### src/rtl/signal_conditioner_pkg.sv
// Shared definitions for the pad-input conditioning path.
// - ST_IDLE / ST_SETTLE: filter state encoding. It follows the same style as state_monitor.
// - state_t: enum typed on those encodings.
// - DEBOUNCE_DEFAULT: suggested debounce length (20 samples = 2 ms at 10 kHz).
package signal_conditioner_pkg;

  localparam logic ST_IDLE   = 1'b0;
  localparam logic ST_SETTLE = 1'b1;

  typedef enum logic {
    FSM_IDLE   = ST_IDLE,
    FSM_SETTLE = ST_SETTLE
  } state_t;

  localparam logic [7:0] DEBOUNCE_DEFAULT = 8'd20;

endpackage

### src/rtl/sync_chain.sv
// Multi-flop synchroniser for an asynchronous pad input. It is reused for other pads.
// Ports:
//   i_clk   - destination clock
//   i_reset - synchronous active-high reset (clears the whole chain)
//   i_d     - asynchronous input
//   o_q     - synchronised output (last stage)
// SYNC_STAGES must be 2..4.
module sync_chain #(
  parameter int SYNC_STAGES = 2
) (
  input  logic i_clk,
  input  logic i_reset,
  input  logic i_d,
  output logic o_q
);

  logic [SYNC_STAGES-1:0] chain_r;

  // Shift the raw input through the synchroniser flops.
  always_ff @(posedge i_clk) begin
    if (i_reset) begin
      chain_r <= {SYNC_STAGES{1'b0}};
    end else begin
      chain_r <= {chain_r[SYNC_STAGES-2:0], i_d};
    end
  end

  assign o_q = chain_r[SYNC_STAGES-1];

endmodule

### src/rtl/signal_conditioner.sv
// Input conditioner that feeds state_monitor's i_signal.
// The asynchronous pad input is synchronised, then a level change is accepted
// only after i_debounce_len consecutive stable samples. The block produces a
// clean level plus rise/fall strobes, and counts rejected glitches.
// Ports:
//   i_clk, i_reset       - clock and synchronous active-high reset
//   i_signal_raw         - asynchronous pad input
//   i_enable             - 1 = filter runs; 0 = hold level, no strobes
//   i_debounce_len       - stable samples required to accept a change (read live)
//   i_clear_glitch       - synchronous clear of o_glitch_count (wins over increment)
//   o_signal             - debounced level
//   o_rise / o_fall      - one-cycle strobes aligned with the o_signal change
//   o_stable             - 1 while the filter is idle (no pending change)
//   o_glitch_count       - saturating count of rejected pulses
module signal_conditioner
  import signal_conditioner_pkg::*;
#(
  parameter int SYNC_STAGES = 2,
  parameter int DEBOUNCE_W  = 8,
  parameter int GLITCH_W    = 8
) (
  input  logic                  i_clk,
  input  logic                  i_reset,
  input  logic                  i_signal_raw,
  input  logic                  i_enable,
  input  logic [DEBOUNCE_W-1:0] i_debounce_len,
  input  logic                  i_clear_glitch,
  output logic                  o_signal,
  output logic                  o_rise,
  output logic                  o_fall,
  output logic                  o_stable,
  output logic [GLITCH_W-1:0]   o_glitch_count
);

  logic                  s_s;
  state_t                state_r;
  logic [DEBOUNCE_W-1:0] cnt_r;
  logic                  signal_r;
  logic                  rise_r;
  logic                  fall_r;
  logic                  stable_r;
  logic [GLITCH_W-1:0]   glitch_r;

  logic [DEBOUNCE_W:0]   cnt_next_s;
  logic [DEBOUNCE_W:0]   len_ext_s;
  logic                  len_le_one_s;
  logic                  settle_done_s;
  logic                  glitch_s;
  logic                  glitch_sat_s;

  sync_chain #(
    .SYNC_STAGES(SYNC_STAGES)
  ) u_sync (
    .i_clk  (i_clk),
    .i_reset(i_reset),
    .i_d    (i_signal_raw),
    .o_q    (s_s)
  );

  // Compare one bit wider than the counter so counter + 1 cannot wrap.
  assign cnt_next_s    = {1'b0, cnt_r} + {{DEBOUNCE_W{1'b0}}, 1'b1};
  assign len_ext_s     = {1'b0, i_debounce_len};
  assign settle_done_s = (cnt_next_s >= len_ext_s);
  assign len_le_one_s  = (i_debounce_len <= {{(DEBOUNCE_W-1){1'b0}}, 1'b1});

  // A glitch is the synchronised level returning to o_signal before settling.
  // A SETTLE abandoned because the filter was disabled is not a glitch.
  assign glitch_s     = i_enable && (state_r == FSM_SETTLE) && (s_s == signal_r);
  assign glitch_sat_s = (glitch_r == {GLITCH_W{1'b1}});

  // Debounce FSM with the settle counter, the registered level, the strobes and the stable flag.
  always_ff @(posedge i_clk) begin
    if (i_reset) begin
      state_r  <= FSM_IDLE;
      cnt_r    <= {DEBOUNCE_W{1'b0}};
      signal_r <= 1'b0;
      rise_r   <= 1'b0;
      fall_r   <= 1'b0;
      stable_r <= 1'b1;
    end else begin
      rise_r <= 1'b0;
      fall_r <= 1'b0;
      if (!i_enable) begin
        // Level is held. A pending change is dropped, and the next mismatch starts a fresh settle.
        state_r  <= FSM_IDLE;
        cnt_r    <= {DEBOUNCE_W{1'b0}};
        stable_r <= 1'b1;
      end else begin
        case (state_r)
          FSM_IDLE: begin
            if (s_s != signal_r) begin
              if (len_le_one_s) begin
                signal_r <= s_s;
                rise_r   <= s_s;
                fall_r   <= ~s_s;
                cnt_r    <= {DEBOUNCE_W{1'b0}};
                state_r  <= FSM_IDLE;
                stable_r <= 1'b1;
              end else begin
                cnt_r    <= {{(DEBOUNCE_W-1){1'b0}}, 1'b1};
                state_r  <= FSM_SETTLE;
                stable_r <= 1'b0;
              end
            end else begin
              cnt_r    <= {DEBOUNCE_W{1'b0}};
              state_r  <= FSM_IDLE;
              stable_r <= 1'b1;
            end
          end
          FSM_SETTLE: begin
            if (s_s != signal_r) begin
              if (settle_done_s) begin
                signal_r <= s_s;
                rise_r   <= s_s;
                fall_r   <= ~s_s;
                cnt_r    <= {DEBOUNCE_W{1'b0}};
                state_r  <= FSM_IDLE;
                stable_r <= 1'b1;
              end else begin
                cnt_r    <= cnt_next_s[DEBOUNCE_W-1:0];
                state_r  <= FSM_SETTLE;
                stable_r <= 1'b0;
              end
            end else begin
              cnt_r    <= {DEBOUNCE_W{1'b0}};
              state_r  <= FSM_IDLE;
              stable_r <= 1'b1;
            end
          end
          default: begin
            cnt_r    <= {DEBOUNCE_W{1'b0}};
            state_r  <= FSM_IDLE;
            stable_r <= 1'b1;
          end
        endcase
      end
    end
  end

  // Saturating glitch counter. A clear wins over a simultaneous increment.
  always_ff @(posedge i_clk) begin
    if (i_reset) begin
      glitch_r <= {GLITCH_W{1'b0}};
    end else if (i_clear_glitch) begin
      glitch_r <= {GLITCH_W{1'b0}};
    end else if (glitch_s && !glitch_sat_s) begin
      glitch_r <= glitch_r + {{(GLITCH_W-1){1'b0}}, 1'b1};
    end else begin
      glitch_r <= glitch_r;
    end
  end

  assign o_signal       = signal_r;
  assign o_rise         = rise_r;
  assign o_fall         = fall_r;
  assign o_stable       = stable_r;
  assign o_glitch_count = glitch_r;

endmodule

### config.mk
export PLATFORM = ihp-sg13g2
export DESIGN_NAME = signal_conditioner
export DESIGN_NICKNAME = d
export VERILOG_FILES = /design/src/rtl/signal_conditioner_pkg.sv /design/src/rtl/sync_chain.sv /design/src/rtl/signal_conditioner.sv
export SDC_FILE = /design/constraint.sdc
export NUM_CORES = 1
export LEC_CHECK = 0
export BUFFER_PORTS_ARGS = -buffer_cell sg13g2_buf_4
export CORE_ASPECT_RATIO = 1.2
export CORE_MARGIN = 24
export CORE_UTILIZATION = 25
export DETAILED_ROUTE_END_ITERATION = 8
export PLACE_DENSITY_LB_ADDON = 0.2
export RECOVER_POWER = 100
export SYNTH_ARGS = -nofsm -noshare
export SYNTH_HDL_FRONTEND = slang
export SYNTH_SLANG_ARGS = --single-unit
export TNS_END_PERCENT = 30
### constraint.sdc
create_clock -name i_clk -period 1.4 [get_ports i_clk]
set_input_delay 0.07 -clock i_clk [delete_from_list [all_inputs] [get_ports i_clk]]
set_output_delay 0.07 -clock i_clk [all_outputs]
set_load 0.02 [all_outputs]
### ihp-sg13g2_excerpts/config.mk
# From ihp-sg13g2/config.mk (excerpt)
# The design's config.mk overrides what is set with ?=.
export DONT_USE_CELLS += \
sg13g2_lgcp_1 \
sg13g2_sighold \
sg13g2_slgcp_1 \
sg13g2_dfrbp_2
export IO_PLACER_V ?= Metal2
export IO_PLACER_H ?= Metal3
export MIN_ROUTING_LAYER    ?= Metal2
export MAX_ROUTING_LAYER    ?= Metal5
### ihp-sg13g2_excerpts/tech.lef
# From ihp-sg13g2/lef/sg13g2_tech.lef (excerpt)
LAYER Metal2
  TYPE ROUTING ;
  DIRECTION VERTICAL ;
  PITCH 0.48 ;
  WIDTH 0.20 ;
END Metal2
LAYER Metal3
  TYPE ROUTING ;
  DIRECTION HORIZONTAL ;
  PITCH 0.42 ;
  WIDTH 0.20 ;
END Metal3
LAYER Metal4
  TYPE ROUTING ;
  DIRECTION VERTICAL ;
  PITCH 0.48 ;
  WIDTH 0.20 ;
END Metal4
LAYER Metal5
  TYPE ROUTING ;
  DIRECTION HORIZONTAL ;
  PITCH 0.42 ;
  WIDTH 0.20 ;
END Metal5
# From ihp-sg13g2/lef/sg13g2_stdcell.lef (excerpt)
SITE CoreSite
  CLASS CORE ;
  SIZE 0.48 BY 3.78 ;
END CoreSite
### ihp-sg13g2_excerpts/setRC.tcl
# From ihp-sg13g2/setRC.tcl (excerpt)
# kohm/um and pF/um, for estimates until the routed wires are extracted.
set_layer_rc -layer Metal2 -resistance 2.53519E-03 -capacitance 1.69121E-04
set_layer_rc -layer Metal3 -resistance 1.54329E-03 -capacitance 1.82832E-04
set_layer_rc -layer Metal4 -resistance 6.31424E-04 -capacitance 1.66454E-04
set_layer_rc -layer Metal5 -resistance 6.84051E-04 -capacitance 8.57431E-05
set_wire_rc -signal -resistance 2.07259E-03 -capacitance 1.73072E-04
set_wire_rc -clock -resistance 2.48603E-03 -capacitance 1.44812E-04
### ihp-sg13g2_excerpts/cells.lib
/* Excerpt of the cell library that the flow read, with its values unchanged. It holds, for a
   selection of cell families, the type with the most total area after synthesis of run 1. It also
   covers part of the worst setup path after synthesis of run 1. Delay tables are given for some
   arcs of that path, cut to the rows and columns near its slews and loads. Where several tables fit
   an arc's edges, the slowest sets its delay; tables that set no delay on this path are left out.
   The other tables are samples, cut to their first index points. Everything else is left out. */
/* ihp-sg13g2/lib/sg13g2_stdcell_typ_1p20V_25C.lib */
library (sg13g2_stdcell_typ_1p20V_25C) {
  delay_model : table_lookup;
  capacitive_load_unit (1,pf);
  leakage_power_unit : "1pW";
  time_unit : "1ns";
  voltage_unit : "1V";
  nom_temperature : 25;
  nom_voltage : 1.2;
  operating_conditions (sg13g2_stdcell_typ_1p20V_25C) {
    process : 1;
    temperature : 25;
    voltage : 1.2;
  }
  power_lut_template (POWER_7x7ds1) {
    variable_1 : input_transition_time;
    variable_2 : total_output_net_capacitance;
  }
  lu_table_template (TIMING_DELAY_7x7ds1) {
    variable_1 : input_net_transition;
    variable_2 : total_output_net_capacitance;
  }
  power_lut_template (passive_POWER_7x1ds1) {
    variable_1 : input_transition_time;
  }
  cell (sg13g2_a221oi_1) {
    area : 14.5152;
    pin (Y) {
      direction : "output";
      function : "!((A1*A2)+(B1*B2)+C1)";
      timing () {
        related_pin : "A2";
        timing_sense : negative_unate;
        timing_type : combinational;
        when : "(A1 * B1 * !B2 * !C1)";
        cell_rise (TIMING_DELAY_7x7ds1) {
          index_1 ("0.0186, 0.0966, 0.174");
          index_2 ("0.001, 0.0234");
          values ( \
            "0.118621, 0.318279", \
            "0.148888, 0.349803", \
            "0.16945, 0.373222" \
          );
        }
      }
    }
    pin (A1) {
      direction : "input";
      capacitance : 0.00296655;
      rise_capacitance : 0.00294125;
      fall_capacitance : 0.00299185;
    }
    pin (A2) {
      direction : "input";
      capacitance : 0.00300247;
      rise_capacitance : 0.00305076;
      fall_capacitance : 0.00295419;
    }
    pin (B1) {
      direction : "input";
      capacitance : 0.00292453;
      rise_capacitance : 0.00291621;
      fall_capacitance : 0.00293285;
    }
    pin (B2) {
      direction : "input";
      capacitance : 0.00302059;
      rise_capacitance : 0.00308525;
      fall_capacitance : 0.00295594;
    }
    pin (C1) {
      direction : "input";
      capacitance : 0.0028559;
      rise_capacitance : 0.00293337;
      fall_capacitance : 0.00277843;
    }
  }
  cell (sg13g2_and3_1) {
    area : 12.7008;
    pin (X) {
      direction : "output";
      function : "(A*B*C)";
      timing () {
        related_pin : "C";
        timing_sense : positive_unate;
        timing_type : combinational;
        cell_rise (TIMING_DELAY_7x7ds1) {
          index_1 ("0.0186, 0.0966");
          index_2 ("0.001, 0.0234");
          values ( \
            "0.102966, 0.178324", \
            "0.132, 0.208011" \
          );
        }
      }
    }
    pin (A) {
      direction : "input";
      capacitance : 0.00253572;
      rise_capacitance : 0.0025286;
      fall_capacitance : 0.00254283;
    }
    pin (B) {
      direction : "input";
      capacitance : 0.00251441;
      rise_capacitance : 0.00255653;
      fall_capacitance : 0.00247229;
    }
    pin (C) {
      direction : "input";
      capacitance : 0.00252248;
      rise_capacitance : 0.00257661;
      fall_capacitance : 0.00246835;
    }
  }
  cell (sg13g2_buf_8) {
    area : 23.5872;
    pin (X) {
      direction : "output";
      function : "A";
      timing () {
        related_pin : "A";
        timing_sense : positive_unate;
        timing_type : combinational;
        cell_rise (TIMING_DELAY_7x7ds1) {
          index_1 ("0.0186, 0.0966, 0.174");
          index_2 ("0.001, 0.1872, 0.312");
          values ( \
            "0.0558704, 0.128711, 0.172578", \
            "0.0936785, 0.167695, 0.211413", \
            "0.118276, 0.194256, 0.23788" \
          );
        }
      }
    }
    pin (A) {
      direction : "input";
      capacitance : 0.00856578;
      rise_capacitance : 0.00870885;
      fall_capacitance : 0.00842272;
    }
  }
  cell (sg13g2_dfrbpq_1) {
    area : 48.9888;
    cell_leakage_power : 510.516;
    pin (Q) {
      direction : "output";
      function : "IQ";
      timing () {
        related_pin : "CLK";
        timing_sense : non_unate;
        timing_type : rising_edge;
        cell_rise (TIMING_DELAY_7x7ds1) {
          index_1 ("0.0186, 0.0966");
          index_2 ("0.001, 0.0234, 0.039");
          values ( \
            "0.156312, 0.221556, 0.264872", \
            "0.193883, 0.259702, 0.303134" \
          );
        }
      }
    }
    pin (CLK) {
      direction : "input";
      capacitance : 0.00276968;
      rise_capacitance : 0.00296935;
      fall_capacitance : 0.00253673;
      internal_power () {
        rise_power (passive_POWER_7x1ds1) {
          index_1 ("0.0186, 0.0966");
          values ( \
            "0.0110468, 0.0106605" \
          );
        }
      }
    }
    pin (D) {
      direction : "input";
      capacitance : 0.00141962;
      rise_capacitance : 0.00140953;
      fall_capacitance : 0.00142972;
    }
    pin (RESET_B) {
      direction : "input";
      capacitance : 0.00508666;
      rise_capacitance : 0.00509659;
      fall_capacitance : 0.00507838;
    }
    ff (IQ,IQN) {
      clear : "RESET_B'";
      clocked_on : "CLK";
      next_state : "D";
    }
  }
  cell (sg13g2_nand3_1) {
    area : 9.072;
    cell_leakage_power : 87.1848;
    pin (Y) {
      direction : "output";
      function : "!(A*B*C)";
    }
    pin (A) {
      direction : "input";
      capacitance : 0.00287977;
      rise_capacitance : 0.00291574;
      fall_capacitance : 0.0028438;
    }
    pin (B) {
      direction : "input";
      capacitance : 0.00300949;
      rise_capacitance : 0.00311491;
      fall_capacitance : 0.00290407;
    }
    pin (C) {
      direction : "input";
      capacitance : 0.00297917;
      rise_capacitance : 0.00310025;
      fall_capacitance : 0.00285809;
    }
  }
  cell (sg13g2_nor2_1) {
    area : 7.2576;
    cell_leakage_power : 82.9235;
    pin (Y) {
      direction : "output";
      function : "!(A+B)";
      timing () {
        related_pin : "A";
        timing_sense : negative_unate;
        timing_type : combinational;
        cell_rise (TIMING_DELAY_7x7ds1) {
          index_1 ("0.0186, 0.0966, 0.174");
          index_2 ("0.001, 0.0234, 0.039");
          values ( \
            "0.0419479, 0.172917, 0.262696", \
            "0.0656106, 0.20404, 0.294121", \
            "0.078468, 0.231196, 0.322426" \
          );
        }
      }
      internal_power () {
        related_pin : "B";
        rise_power (POWER_7x7ds1) {
          index_1 ("0.0186, 0.0966, 0.174");
          index_2 ("0.001, 0.0234");
          values ( \
            "0.00214703, 0.00254861", \
            "0.00206685, 0.00230515", \
            "0.00221496, 0.00228389" \
          );
        }
      }
    }
    pin (A) {
      direction : "input";
      capacitance : 0.00304068;
      rise_capacitance : 0.00301218;
      fall_capacitance : 0.00306918;
    }
    pin (B) {
      direction : "input";
      capacitance : 0.00291906;
      rise_capacitance : 0.00299277;
      fall_capacitance : 0.00284534;
    }
  }
  cell (sg13g2_o21ai_1) {
    area : 9.072;
    pin (Y) {
      direction : "output";
      function : "!((A1+A2)*B1)";
      timing () {
        related_pin : "A2";
        timing_sense : negative_unate;
        timing_type : combinational;
        cell_fall (TIMING_DELAY_7x7ds1) {
          index_1 ("0.0966, 0.174, 0.3294");
          index_2 ("0.001, 0.0234, 0.039");
          values ( \
            "0.0625656, 0.168741, 0.233757", \
            "0.0752713, 0.197652, 0.26575", \
            "0.0903018, 0.244209, 0.320506" \
          );
        }
      }
    }
    pin (A1) {
      direction : "input";
      capacitance : 0.00337155;
      rise_capacitance : 0.00346418;
      fall_capacitance : 0.00327892;
    }
    pin (A2) {
      direction : "input";
      capacitance : 0.0033406;
      rise_capacitance : 0.00352754;
      fall_capacitance : 0.00315366;
    }
    pin (B1) {
      direction : "input";
      capacitance : 0.00320963;
      rise_capacitance : 0.00329962;
      fall_capacitance : 0.00311964;
    }
  }
  cell (sg13g2_xnor2_1) {
    area : 14.5152;
    cell_leakage_power : 194.767;
    pin (Y) {
      direction : "output";
      function : "!(A^B)";
      timing () {
        related_pin : "B";
        timing_sense : positive_unate;
        timing_type : combinational;
        when : "A";
        cell_rise (TIMING_DELAY_7x7ds1) {
          index_1 ("0.0186, 0.0966");
          index_2 ("0.001, 0.0234");
          values ( \
            "0.0680719, 0.134896", \
            "0.100331, 0.168662" \
          );
        }
      }
    }
    pin (A) {
      direction : "input";
      capacitance : 0.00562179;
      rise_capacitance : 0.00565498;
      fall_capacitance : 0.0055886;
    }
    pin (B) {
      direction : "input";
      capacitance : 0.00508831;
      rise_capacitance : 0.00510961;
      fall_capacitance : 0.00506701;
    }
  }
}
Cells and area after synthesis of run 1, for the excerpt's cell types

Instances and area:

| library cell                  | number | total area (µm²) |
|---|---|---|
| dfrbpq_1                      | 23     | 1126.7 |
| nor2_1                        | 23     | 166.9 |
| xnor2_1                       | 7      | 101.6 |
| nand3_1                       | 10     | 90.7 |
| o21ai_1                       | 10     | 90.7 |
| buf_8                         | 2      | 47.2 |
| a221oi_1                      | 2      | 29.0 |
| and3_1                        | 1      | 12.7 |
| types not in the excerpt (20) | 75     | 749.3 |
| all cells                     | 153    | 2414.9 |

Worst setup path after synthesis of run 1, arc by arc

OpenSTA, ideal clock, no wires.

Path kind: reg2reg
Clock arrival at the launching flip-flop: 0.0000 ns

Arc by arc:

| library cell | pins   | edges      | slew at the input (ns) | load (pF) | cell delay (ns) |
|---|---|---|---|---|---|
| dfrbpq_1     | CLK->Q | rise->rise | 0.0000                 | 0.0207    | 0.2047 |
| and3_1       | C->X   | rise->rise | 0.0929                 | 0.0087    | 0.1568 |
| buf_8        | A->X   | rise->rise | 0.0552                 | 0.0252    | 0.0832 |
| and3_2       | C->X   | rise->rise | 0.0277                 | 0.0118    | 0.1494 |
| xnor2_1      | B->Y   | rise->rise | 0.0511                 | 0.0061    | 0.0968 |
| a221oi_1     | A2->Y  | rise->fall | 0.0844                 | 0.0030    | 0.0922 |
| a221oi_1     | A2->Y  | fall->rise | 0.0708                 | 0.0140    | 0.2557 |
| o21ai_1      | A2->Y  | rise->fall | 0.2424                 | 0.0213    | 0.2051 |
| nor2_1       | A->Y   | fall->rise | 0.1552                 | 0.0014    | 0.0781 |

Data arrival time: 1.3218 ns
Data required time: 1.2755 ns
Path slack: -0.0463 ns

==> flow_summary.rst, run 1 <==
.. list-table::
   :header-rows: 1

   * - Metric
     - Value
   * - Number of cells produced by synthesis
     - 153
   * - CTS tree
     - done
   * - Post-DR wirelength/cell
     - 19.5 microns
   * - PwrDens
     - 401 nW/um^2
   * - CTS H-tree depth
     - 2
   * - Latest clock arrival within the worst-skew pair
     - 0.19 ns
   * - Fin crit share
     - 1.04
   * - Startpoint type of the worst setup path
     - flip-flop
   * - Synth warnings
     - 1
   * - DPL Wire Length
     - 3600 microns
   * - Combined global-route utilization of all metal layers
     - 0.0312
   * - Number of violations reported at the end of detailed-routing iteration 0
     - 87
   * - Endpoint kind of the worst setup timing path
     - flip-flop
   * - Clock Power Share
     - 0.239
   * - Final max-slew violation count
     - 0
   * - Post-placement worst setup slack
     - -0.105 ns
   * - Flops & latches, synth
     - 23
   * - CP required
     - 1.48 ns
   * - Netlist cell types
     - 28
   * - I/O Pins
     - 25
   * - Horizontal extent of the die
     - 138 microns
   * - Worst rel slew slack
     - 0.905
   * - Critical Path Source
     - cnt_r[0]$_SDFF_PP0_
   * - Max-fanout violation count
     - 0
   * - Most area-consuming cells after synthesis
     - sg13g2_dfrbpq_1 (47%), sg13g2_nor2_1 (6.9%), sg13g2_xnor2_1 (4.2%), sg13g2_nand3_1 (3.8%), sg13g2_nor2b_1 (3.8%)
   * - Sw frac
     - 0.145
   * - Post-layout minimum cycle time
     - 1.45 ns
   * - Predominant post-synthesis flop cell
     - sg13g2_dfrbpq_1
   * - Synth top area share
     - 0.467
   * - Ranking of synthesized cells by instance count
     - sg13g2_dfrbpq_1 (23), sg13g2_nor2_1 (23), sg13g2_nand3_1 (10), sg13g2_nor2b_1 (10), sg13g2_o21ai_1 (10)
   * - Number of maximum-capacitance constraint violations
     - 0
   * - Library cell with the largest summed area after synthesis
     - sg13g2_dfrbpq_1
   * - Remaining global-route overflow
     - 0
   * - Proportion of layout cells with a drive suffix above 1
     - 0.120
   * - Smallest setup slack after layout
     - -0.0515 ns
   * - Post-synthesis to final-layout area growth
     - 29.3%
   * - Hold/Removal Path Class
     - in2reg
   * - Antenna violations before repair
     - 0
   * - TAP cells
     - 0
   * - Peak ir drop on the vdd network
     - 10.2 mV
   * - Fraction of the yosys area taken by sequential cells
     - 0.467
   * - Violated checks
     - negative setup slack
   * - Final sum of negative setup slack
     - -0.183 ns
   * - Post-detailed-route count of antenna-violating nets
     - 0
   * - Pint
     - 0.00107 W
   * - Static leakage
     - 381 nW
   * - Multi-input combinational cell area
     - 1200 sq um
   * - CORE AREA
     - 9110 sq um
   * - Final clock skew
     - 0.00733 ns
   * - Sinks on Clock Net
     - 23
   * - CP Data Arrival Time
     - 1.53 ns
   * - Antenna Diode Count
     - 0
   * - R2R Path Start
     - cnt_r[0]$_SDFF_PP0_
   * - Sequential group share of total power
     - 0.709
   * - RSZ-0062 raised after global routing
     - true
   * - Die extent in y
     - 156 microns
   * - Starting utilization of the core area
     - 0.265
   * - Number of buffers between clock root and the deepest sink
     - 2
   * - Clock-pin slew reported for the worst setup and hold paths after clock tree synthesis
     - 0.05 ns
   * - Number of hold violations in the final report
     - 0
   * - Via total after detailed routing
     - 1177
   * - Number of filler instances in the final layout
     - 623
   * - Residual DRC
     - 0
   * - Root buffer cell
     - sg13g2_buf_4
   * - Drt total wl
     - 4570 microns
   * - Combinational group share of total power
     - 0.053
   * - Transition time at the pin with the least slew margin
     - 0.237 ns
   * - First-pass GRT wire length
     - 7340 microns
   * - Pin count of the biggest net entering global routing
     - 9
   * - PortBufs
     - 24
   * - Max FO, Critical Path
     - 4
   * - Total Die Area
     - 21400 sq um
   * - Vias in the first global route
     - 1213
   * - Std cell rows
     - 27
   * - Mean number of vias per cell
     - 5.03
   * - Storage element area
     - 1130 sq um
   * - Mean cell area of the mapped netlist
     - 15.8 sq um
   * - Post-synthesis instance area
     - 2410 sq um
   * - Setup violations, final
     - 8
   * - Fmax achieved
     - 689 MHz
   * - TritonCTS buffer count
     - 5
   * - Placer congestion estimate
     - 0.489
   * - Final layout net count
     - 246
   * - Launch instance of the worst min-delay path
     - i_enable
   * - Crit Path Class
     - reg2reg
   * - Switching power total
     - 0.000181 W
   * - Pre-antenna DRT Iters
     - 4
   * - Run status
     - finished, violations left
kinds of logic after synthesis:
logic type	Yosys count	share of synthesized area
muxes	2	0.0158
and+or+nand+nor	78	0.289
xor gates and xnor gates	13	0.0781
buffers and inverters	10	0.0383
DFF	23	0.467
AOI/OAI and AO/OA	26	0.110
other	1	0.00301
per-layer routing:
| metal | share of wire | global-route usage | up-vias | wire length [microns] |
|---|---|---|---|---|
| Metal3 | 0.41 | 0.0469 | 11 | 1890 |
| Metal5 | 0 | 0 | - | 0 |
| Metal1 | - | - | 685 | - |
| Metal2 | 0.58 | 0.0825 | 481 | 2640 |
| Metal4 | 0.0085 | 0 | 0 | 39 |
stage by stage:
step           total power, W  hold WS (ns)   util  area (sq um)  cells
6_report              0.00125         0.148  0.343          3120    234
3_3_place_gp         0.000963         0.219  0.332          3030    217
4_1_cts               0.00127       0.00258  0.347          3160    230
5_1_grt               0.00131         0.139  0.343          3120    234
2_1_floorplan        0.000931         0.123      -          2580    175
3_5_place_dp         0.000963         0.219  0.332          3030    217
cell type report:
class / instances / share of cell area
clock inverter: 1 / 0.00174
inverter: 7 / 0.0122
tie: 23 / 0.0535
timing repair buffer: 54 / 0.159
clock buffer: 7 / 0.0279
sequential: 23 / 0.363
multi-input combinational: 119 / 0.383
path summary, 6_finish.rpt:
check | depth (start not counted) | end | slack [ns]
min | 3 | o_fall$_SDFF_PP0_ | 0.15
max reg2reg | 8 | o_fall$_SDFF_PP0_ | -0.05
min reg2reg | 1 | u_sync.chain_r[1]$_SDFF_PP0_ | 0.27
max | 8 | o_fall$_SDFF_PP0_ | -0.05
critical path, cell delays in order, from the launching register on:
cell             delay (ns)
sg13g2_dfrbpq_2        0.20
sg13g2_and3_2          0.17
sg13g2_and3_2          0.15
sg13g2_xnor2_1         0.08
sg13g2_a221oi_1        0.16
sg13g2_a221oi_1        0.11
sg13g2_buf_2           0.11
sg13g2_o21ai_1         0.17
sg13g2_and4_1          0.19
power by group through the flow:
stage,combinational (W),sequential (W),clock (W)
after floorplan,0.0000307,0.000900,0
after global placement,0.0000629,0.000900,0
after detailed placement,0.0000626,0.000900,0
after CTS,0.0000631,0.000887,0.000320
after global routing,0.0000734,0.000886,0.000350
final,0.0000660,0.000888,0.000299
timing repair:
action                     in CTS  in global routing
resized for setup               4                  3
setup buffers                   5                  2
hold endpoints to repair        0                  1
cloned                          0                  0
pin swaps                       4                  3
setup endpoints to repair      12                 14
hold buffers                    0                  2
registers in the layout (all words and copies together), names as in the netlist:
register,flops
o_signal,1
o_rise,1
cnt_r,8
u_sync.chain_r,2
o_fall,1
o_stable,1
o_glitch_count,8
state_r,1
layout by cell type (no fill, tap or decap), drive strengths merged, types with 3 or more instances in the layout:
| cell type | n |
|---|---|
| a21o | 4 |
| a21oi | 8 |
| and4 | 3 |
| buf | 59 |
| dfrbpq | 23 |
| inv | 8 |
| nand2 | 7 |
| nand2b | 5 |
| nand3 | 10 |
| nand3b | 3 |
| nand4 | 3 |
| nor2 | 23 |
| nor2b | 10 |
| nor3 | 5 |
| o21ai | 10 |
| or2 | 4 |
| tiehi | 23 |
| xnor2 | 7 |
| xor2 | 6 |
Power figures use the tool's default switching activity.
==> inputs of run 2 (changes only) <==
Settings changed: PLACE_DENSITY set to 0.5, PLACE_DENSITY_LB_ADDON 0.2 to unset.
==> run 2 against run 1 <==
Effect of this change: the run still ends with negative setup slack unresolved; combinational power fell by 5.0%; worst hold slack got worse by 0.13 ns; clock power fell by 5%; critical path type unchanged; clock-buffer cell count fell by 2; flip-flop and latch count did not move; utilization fell by 0.76 points.
==> flow_summary.rst, run 2 (same netlist as run 1, synthesis figures left out) <==
.. list-table::
   :header-rows: 1

   * - Metric
     - Value
   * - Run status
     - finished, violations left
   * - Violated checks
     - negative setup slack
   * - Post-DR wirelength/cell
     - 20.1 microns (+3.1%)
   * - Final max-slew violation count
     - 0 (unchanged)
   * - R2R Path Start
     - cnt_r[0]$_SDFF_PP0_
   * - Largest incremental delay on the critical path
     - 0.21 ns (about the same)
   * - Peak ir drop on the vdd network
     - 2.42 mV (-76%)
   * - Hold EP
     - u_sync.chain_r[1]$_SDFF_PP0_
   * - Vias in the first global route
     - 1254 (+3.4%)
   * - First-pass GRT wire length
     - 7440 microns (+1.4%)
   * - Pin count of the biggest net entering global routing
     - 9 (unchanged)
   * - PwrDens
     - 404 nW/um^2 (+0.67%)
   * - Number of maximum-capacitance constraint violations
     - 0 (unchanged)
   * - Power, Total
     - 0.00123 W (-1.6%)
   * - Final clock skew
     - 0.0101 ns (+0.00278 ns)
   * - Drt total wl
     - 4510 microns (-1.3%)
   * - Gate family responsible for the most delay along the worst path
     - compound AO/OA/AOI/OAI gates
   * - CTS tree
     - done
   * - Tightest hold margin
     - 0.0198 ns (-0.128 ns)
   * - Final layout net count
     - 238 (-3.3%)
   * - Number of hold buffers added after CTS
     - 0 (unchanged)
   * - TritonCTS buffer count
     - 5 (unchanged)
   * - Storage element area
     - 1130 sq um (unchanged)
   * - Number of filler instances in the final layout
     - 638 (+2.4%)
   * - Post-layout minimum cycle time
     - 1.45 ns (-0.000709 ns)
   * - Proportion of layout cells with a drive suffix above 1
     - 0.121 (+0.000878)
   * - Residual DRC
     - 0 (unchanged)
   * - Multi-input combinational cell area
     - 1200 sq um (+0.30%)
   * - Global routing usage on Metal2
     - 0.0790 (-0.00349)
   * - Static leakage
     - 381 nW (about the same)
   * - I/O Pins
     - 25 (unchanged)
   * - Number of violations reported at the end of detailed-routing iteration 0
     - 55 (-37%)
   * - CORE AREA
     - 9110 sq um (unchanged)
   * - Number of hold violations in the final report
     - 0 (unchanged)
   * - CTS H-tree depth
     - 2 (unchanged)
   * - DPL Wire Length
     - 3610 microns (+0.42%)
   * - Final sum of negative setup slack
     - -0.157 ns (+0.0260 ns)
   * - Buffers plus inverters on the worst setup path
     - 0 (-1)
   * - Mean number of vias per cell
     - 5.33 (+6.0%)
   * - Horizontal extent of the die
     - 138 microns (unchanged)
   * - Combined global-route utilization of all metal layers
     - 0.0309 (-0.000234)
   * - Wl on Metal2
     - 2530 microns (-4.2%)
   * - Max-fanout violation count
     - 0 (unchanged)
   * - Fraction of the core area covered by cells at the end of the flow
     - 0.335 (-0.00757)
   * - Crit Path Class
     - reg2reg
   * - Sinks on Clock Net
     - 23 (unchanged)
   * - Remaining global-route overflow
     - 0 (unchanged)
   * - Total length of routed Metal4 wires
     - 40 microns (+2.6%)
   * - Std cell rows
     - 27 (unchanged)
   * - Placer congestion estimate
     - 0.486 (-0.51%)
   * - Endpoint kind of the worst setup timing path
     - flip-flop
   * - Metal3 Track Usage GR
     - 0.0487 (+0.00178)
   * - Post-detailed-route count of antenna-violating nets
     - 0 (unchanged)
   * - Via total after detailed routing
     - 1194 (+1.4%)
   * - Total Metal3 wirelength after detailed routing
     - 1930 microns (+2.3%)
   * - Clock-pin slew reported for the worst setup and hold paths after clock tree synthesis
     - 0.05 ns (about the same)
   * - TAP cells
     - 0 (unchanged)
   * - Fmax achieved
     - 689 MHz (about the same)
   * - Busiest layer in global routing
     - Metal2
   * - PortBufs
     - 24 (unchanged)
   * - Metal4 capacity usage during global routing
     - 0 (unchanged)
   * - RSZ-0062 raised after global routing
     - true
   * - Transition time at the pin with the least slew margin
     - 0.267 ns (+0.0297 ns)
   * - Launch instance of the worst min-delay path
     - i_reset
   * - Startpoint type of the worst setup path
     - flip-flop
   * - Critical R2R Capture
     - o_fall$_SDFF_PP0_
   * - Worst rel slew slack
     - 0.894 (-0.0118)
   * - List of cells traversed by the critical path
     - and3_2, and3_2, xnor2_1, a221oi_1, a221oi_1, o21ai_1, and4_1
   * - Most frequent cells in the layout
     - sg13g2_buf_1 (32), sg13g2_tiehi (23), sg13g2_nor2_1 (20), sg13g2_dfrbpq_1 (20), sg13g2_buf_4 (16)
   * - Antenna Diode Count
     - 0 (unchanged)
   * - Max FO, Critical Path
     - 4 (unchanged)
   * - Root buffer cell
     - sg13g2_buf_4
   * - Hold/Removal Path Class
     - in2reg
   * - Smallest setup slack after layout
     - -0.0508 ns (+0.000709 ns)
   * - Post-synthesis to final-layout area growth
     - 26.4%
   * - Total Die Area
     - 21400 sq um (unchanged)
   * - Pre-antenna DRT Iters
     - 4 (unchanged)
   * - Antenna violations before repair
     - 0 (unchanged)
   * - Number of buffers between clock root and the deepest sink
     - 2 (unchanged)
   * - Most frequent standard cell in the layout excluding fill and tap cells
     - sg13g2_buf_1
   * - Fin crit share
     - 1.04 (about the same)
   * - CP Data Arrival Time
     - 1.53 ns (about the same)
   * - Starting utilization of the core area
     - 0.265 (unchanged)
   * - Slowest cell on the critical path
     - sg13g2_o21ai_1
   * - Cells on Worst Hold Path
     - 2 (-1)
   * - Setup violations, final
     - 9 (+1)
   * - Cell depth of the worst flop-to-flop path
     - 7 (-1)
   * - Die extent in y
     - 156 microns (unchanged)
   * - CP required
     - 1.47 ns (about the same)
   * - Register-to-Register Setup Slack
     - -0.05 ns (about the same)
   * - Latest clock arrival within the worst-skew pair
     - 0.20 ns (about the same)
   * - Post-placement worst setup slack
     - -0.0472 ns (+0.0577 ns)
## run 2: cell count changes in the layout (fill, tap and decap cells not counted), sizes merged
cell / previous run / this run
dlygate4sd2: 0 / 1
buf: 59 / 50
dlygate4sd3: 2 / 0
## run 2: metrics by stage
stage | area [sq um] | std cells
2_1_floorplan | 2580 | 175
3_5_place_dp | 3020 | 216
4_1_cts | 3120 | 224
6_report | 3050 | 224
5_1_grt | 3050 | 224
3_3_place_gp | 3020 | 216
## run 2: area by class of cell
class / count / area share
Multi-Input combinational cell: 119 / 0.393
Clock inverter: 1 / 0.00178
Timing Repair Buffer: 46 / 0.144
Sequential cell: 23 / 0.371
Tie cell: 23 / 0.0547
Inverter: 7 / 0.0125
Clock buffer: 5 / 0.0238
## run 2: routing by layer
layer   part of all wire  up-vias
Metal5           0.00067        -
Metal4            0.0089        2
Metal3              0.43       16
Metal2              0.56      513
Metal1                 -      663
## run 2: power breakdown
part / switching (W) / internal [W] / total, W
sequential: 0.00000124 / 0.000887 / 0.000888
clock: 0.000148 / 0.000134 / 0.000283
combinational: 0.0000311 / 0.0000316 / 0.0000627
## run 2: how the worst max path moves through the flow
stage                     slack, ns  depth (start not counted)           startpoint                   to
final                         -0.05                          7  cnt_r[0]$_SDFF_PP0_    o_fall$_SDFF_PP0_
after global routing          -0.19                          7  cnt_r[2]$_SDFF_PP0_    o_fall$_SDFF_PP0_
after CTS                     -0.04                          7  cnt_r[0]$_SDFF_PP0_    o_fall$_SDFF_PP0_
after detailed placement      -0.05                          8  cnt_r[0]$_SDFF_PP0_  cnt_r[5]$_SDFF_PP0_
after global placement        -0.07                          7  cnt_r[2]$_SDFF_PP0_    o_fall$_SDFF_PP0_
after floorplan               0.006                          8  cnt_r[0]$_SDFF_PP0_  cnt_r[3]$_SDFF_PP0_
## run 2: worst register-to-register path: stages, from the launching register on
cell,delay [ns]
sg13g2_dfrbpq_2,0.20
sg13g2_and3_2,0.18
sg13g2_and3_2,0.15
sg13g2_xnor2_1,0.08
sg13g2_a221oi_1,0.16
sg13g2_a221oi_1,0.17
sg13g2_o21ai_1,0.21
sg13g2_and4_1,0.19
## run 2: repair_timing
item	in CTS	in global routing
pin swaps	11	4
setup endpoints to repair	13	14
resized for setup	3	4
setup buffers	2	0
cloned	0	0
==> inputs of run 3 (changes only) <==
Settings changed: ABC_AREA set to 1, PLACE_DENSITY 0.5 to 0.51.
==> run 3 against run 2 <==
Effect of this change: the run now ends clean; clock-buffer cell count stayed put; via count fell by 17%; first-iteration DRC count grew 3.6%; maximum frequency grew 12%; clock power about the same; setup slack better by 0.15 ns; combinational power down 9.9%; synthesized cell count down 2.0%; flip-flop and latch count stayed put; critical path type unchanged; largest power group unchanged; highest routed layer is now Metal4.
==> flow_summary.rst, run 3 <==
.. list-table::
   :header-rows: 1

   * - Metric
     - Value
   * - Fin crit share
     - 0.929 (-0.107)
   * - Number of filler instances in the final layout
     - 577 (-9.6%)
   * - Final clock skew
     - 0.00249 ns (-0.00761 ns)
   * - CTS H-tree depth
     - 2 (unchanged)
   * - Number of cells produced by synthesis
     - 150 (-2.0%)
   * - Synth warnings
     - 1 (unchanged)
   * - Synth top area share
     - 0.524 (+0.0570)
   * - CTS tree
     - done
   * - I/O Pins
     - 25 (unchanged)
   * - Root buffer cell
     - sg13g2_buf_4
   * - Crit Path Class
     - reg2reg
   * - Latest clock arrival within the worst-skew pair
     - 0.19 ns (about the same)
   * - Drt total wl
     - 3890 microns (-14%)
   * - CP Data Arrival Time
     - 1.38 ns (-0.15 ns)
   * - Total Metal3 wirelength after detailed routing
     - 1720 microns (-11%)
   * - Via total after detailed routing
     - 990 (-17%)
   * - Vias in the first global route
     - 1061 (-15%)
   * - Most frequent cells in the layout
     - sg13g2_tiehi (23), sg13g2_nand2_1 (22), sg13g2_nor2_1 (21), sg13g2_dfrbpq_1 (21), sg13g2_inv_1 (20)
   * - Worst rel slew slack
     - 0.945 (+0.0517)
   * - Final layout net count
     - 226 (-5.0%)
   * - Peak ir drop on the vdd network
     - 2.42 mV (+0.21%)
   * - Post-synthesis to final-layout area growth
     - 30.0%
   * - Run status
     - finished clean
   * - Setup violations, final
     - 0 (-9)
   * - Max-fanout violation count
     - 0 (unchanged)
   * - Placed instance area
     - 2710 sq um (-10%)
   * - Post-detailed-route count of antenna-violating nets
     - 0 (unchanged)
   * - Most area-consuming cells after synthesis
     - sg13g2_dfrbpq_1 (52%), sg13g2_nand2_1 (9.4%), sg13g2_nor2_1 (8.1%), sg13g2_inv_1 (4.8%), sg13g2_nor3_1 (4.6%)
   * - TritonCTS buffer count
     - 5 (unchanged)
   * - Multi-input combinational cell area
     - 960 sq um (-20%)
   * - Number of violations reported at the end of detailed-routing iteration 0
     - 57 (+3.6%)
   * - Largest incremental delay on the critical path
     - 0.21 ns (about the same)
   * - Flops & latches, synth
     - 23 (unchanged)
   * - Antenna Diode Count
     - 0 (unchanged)
   * - Fraction of the yosys area taken by sequential cells
     - 0.524 (+0.0570)
   * - Netlist cell types
     - 20 (-29%)
   * - Horizontal extent of the die
     - 133 microns (-3.6%)
   * - CP required
     - 1.48 ns (about the same)
   * - Storage element area
     - 1130 sq um (-0.16%)
   * - Total Die Area
     - 19900 sq um (-7.4%)
   * - Fmax achieved
     - 769 MHz (+12%)
   * - Final max-slew violation count
     - 0 (unchanged)
   * - TAP cells
     - 0 (unchanged)
   * - Number of placed instances with taps included
     - 203 (-6.0%)
   * - Number of maximum-capacitance constraint violations
     - 0 (unchanged)
   * - Startpoint type of the worst setup path
     - flip-flop
   * - Pin count of the biggest net entering global routing
     - 8 (-1)
   * - Number of buffers between clock root and the deepest sink
     - 2 (unchanged)
   * - Post-layout minimum cycle time
     - 1.30 ns (-0.150 ns)
   * - Most frequent standard cell in the layout excluding fill and tap cells
     - sg13g2_tiehi
   * - List of cells traversed by the critical path
     - nand2_2, nor2_2, nand3_1, buf_1, a21oi_1, a21oi_1, nand2_2, nand2_2, nand2_2, nand2_2, nand2_2, nand2_2, nor2_2, inv_2, nor2b_1
   * - Clock-pin slew reported for the worst setup and hold paths after clock tree synthesis
     - 0.05 ns (about the same)
   * - Placer congestion estimate
     - 0.493 (+1.5%)
   * - Remaining global-route overflow
     - 0 (unchanged)
   * - Total length of routed Metal4 wires
     - 7 microns (-83%)
   * - First-pass GRT wire length
     - 6130 microns (-18%)
   * - Library cell with the largest summed area after synthesis
     - sg13g2_dfrbpq_1
   * - Sinks on Clock Net
     - 23 (unchanged)
   * - Residual DRC
     - 0 (unchanged)
   * - Antenna violations before repair
     - 0 (unchanged)
   * - Transition time at the pin with the least slew margin
     - 0.137 ns (-0.130 ns)
   * - Static leakage
     - 348 nW (-8.7%)
   * - Number of hold violations in the final report
     - 0 (unchanged)
   * - Predominant post-synthesis flop cell
     - sg13g2_dfrbpq_1
   * - Final instance area
     - 2800 sq um (-8.4%)
   * - Pre-antenna DRT Iters
     - 3 (-1)
   * - Die extent in y
     - 150 microns (-3.9%)
   * - Post-synthesis instance area
     - 2150 sq um (-11%)
   * - Std cell rows
     - 26 (-3.7%)
   * - Library cell with the highest instance count after synthesis
     - sg13g2_nand2_1
   * - RSZ-0062 raised after global routing
     - true
   * - DPL Wire Length
     - 3150 microns (-13%)
   * - Cells on Worst Hold Path
     - 2 (unchanged)
   * - PortBufs
     - 24 (unchanged)
   * - PwrDens
     - 439 nW/um^2 (+8.6%)
   * - Wl on Metal2
     - 2160 microns (-15%)
   * - Mean number of vias per cell
     - 4.67 (-12%)
   * - Max FO, Critical Path
     - 4 (unchanged)
   * - Combined global-route utilization of all metal layers
     - 0.0282 (-0.00275)
   * - Hold/Removal Path Class
     - in2reg
   * - Post-route insts no fill
     - 212 (-5.4%)
   * - Slowest cell on the critical path
     - sg13g2_dfrbpq_2
   * - Post-DR wirelength/cell
     - 18.3 microns (-8.9%)
   * - Tightest hold margin
     - 0.0142 ns (-0.00564 ns)
   * - Number of hold buffers added after CTS
     - 0 (unchanged)
   * - Crit-path most repeated cell
     - sg13g2_nand2_2
   * - Endpoint kind of the worst setup timing path
     - flip-flop
   * - Mean cell area of the mapped netlist
     - 14.3 sq um (-9.1%)
   * - CORE AREA
     - 8300 sq um (-8.9%)
   * - Cell depth of the worst flop-to-flop path
     - 15 (+8)
   * - Ranking of synthesized cells by instance count
     - sg13g2_nand2_1 (28), sg13g2_nor2_1 (24), sg13g2_dfrbpq_1 (23), sg13g2_inv_1 (19), sg13g2_nor3_1 (11)
   * - Proportion of layout cells with a drive suffix above 1
     - 0.203 (+0.0823)
   * - Starting utilization of the core area
     - 0.259 (-0.00586)
## run 3: cell types whose count changed after synthesis, moves of 6 or more
| cell | change |
|---|---|
| sg13g2_inv_1 | +12 |
| sg13g2_nand2_1 | +21 |
| sg13g2_nor3_1 | +6 |
| sg13g2_o21ai_1 | -7 |
| sg13g2_xor2_1 | -6 |
## run 3: what timing repair did
action | CTS | global route
resized for setup | 1 | 17
pin swaps | 1 | 4
setup endpoints to repair | 1 | 15
setup buffers | 1 | 2
## run 3: metal layers
metal   vias up  global-route usage  part of all wire
Metal5        -                   0                 0
Metal4        0                   0            0.0018
Metal3        2              0.0481              0.44
Metal2      392              0.0668              0.55
Metal1      596                   -                 -
## run 3: metrics by stage
stage          utilization  setup slack, ns  power [W]  TNS, ns
4_1_cts              0.337           0.0214    0.00124        0
6_report             0.337           0.0992    0.00123        0
3_5_place_dp         0.327          0.00435   0.000956        0
5_1_grt              0.337          -0.0283    0.00127  -0.0494
3_3_place_gp         0.327           0.0116   0.000956        0
2_1_floorplan            -           0.0302   0.000926        0
## run 3: layout make-up
type | count | area share
inverters | 20 | 0.0396
repair buffers | 34 | 0.126
multi-input cells | 106 | 0.343
clock inverters | 1 | 0.00195
clock buffers | 5 | 0.0259
flip-flops and latches | 23 | 0.404
tie cells | 23 | 0.0597
## run 3: cell families (layout without fill, tap and decap cells)
| kind of cell | after synthesis | after routing | share of synthesized area |
|---|---|---|---|
| buf+inv | 20 | 60 | 0.0514 |
| flops | 23 | 23 | 0.524 |
| xor+xnor | 2 | 2 | 0.0135 |
| other cells | 1 | 23 | 0.00337 |
| compound gates | 12 | 12 | 0.0523 |
| simple gates | 92 | 92 | 0.356 |
## run 3: critical path, delay by kind of cell, from the launching register on
kind	cells	cell delay, ns
buffers and inverters	2	0.14
AOI/OAI and AO/OA	2	0.14
and+or+nand+nor	11	0.70
DFF	1	0.21
## run 3: final timing paths
path / start / end / slack (ns)
worst max-delay path: cnt_r[1]$_SDFF_PP0_ / cnt_r[0]$_SDFF_PP0_ / 0.1
worst min-delay path: i_reset / u_sync.chain_r[1]$_SDFF_PP0_ / 0.01
worst max register to register: cnt_r[1]$_SDFF_PP0_ / cnt_r[0]$_SDFF_PP0_ / 0.1
worst min register to register: u_sync.chain_r[0]$_SDFF_PP0_ / u_sync.chain_r[1]$_SDFF_PP0_ / 0.26
## run 3: where the power goes
part | switching (W) | internal, W
Combinational | 0.0000304 | 0.0000261
Sequential | 0.00000163 | 0.000888
Clock | 0.000147 | 0.000134
Total | 0.000179 | 0.00105
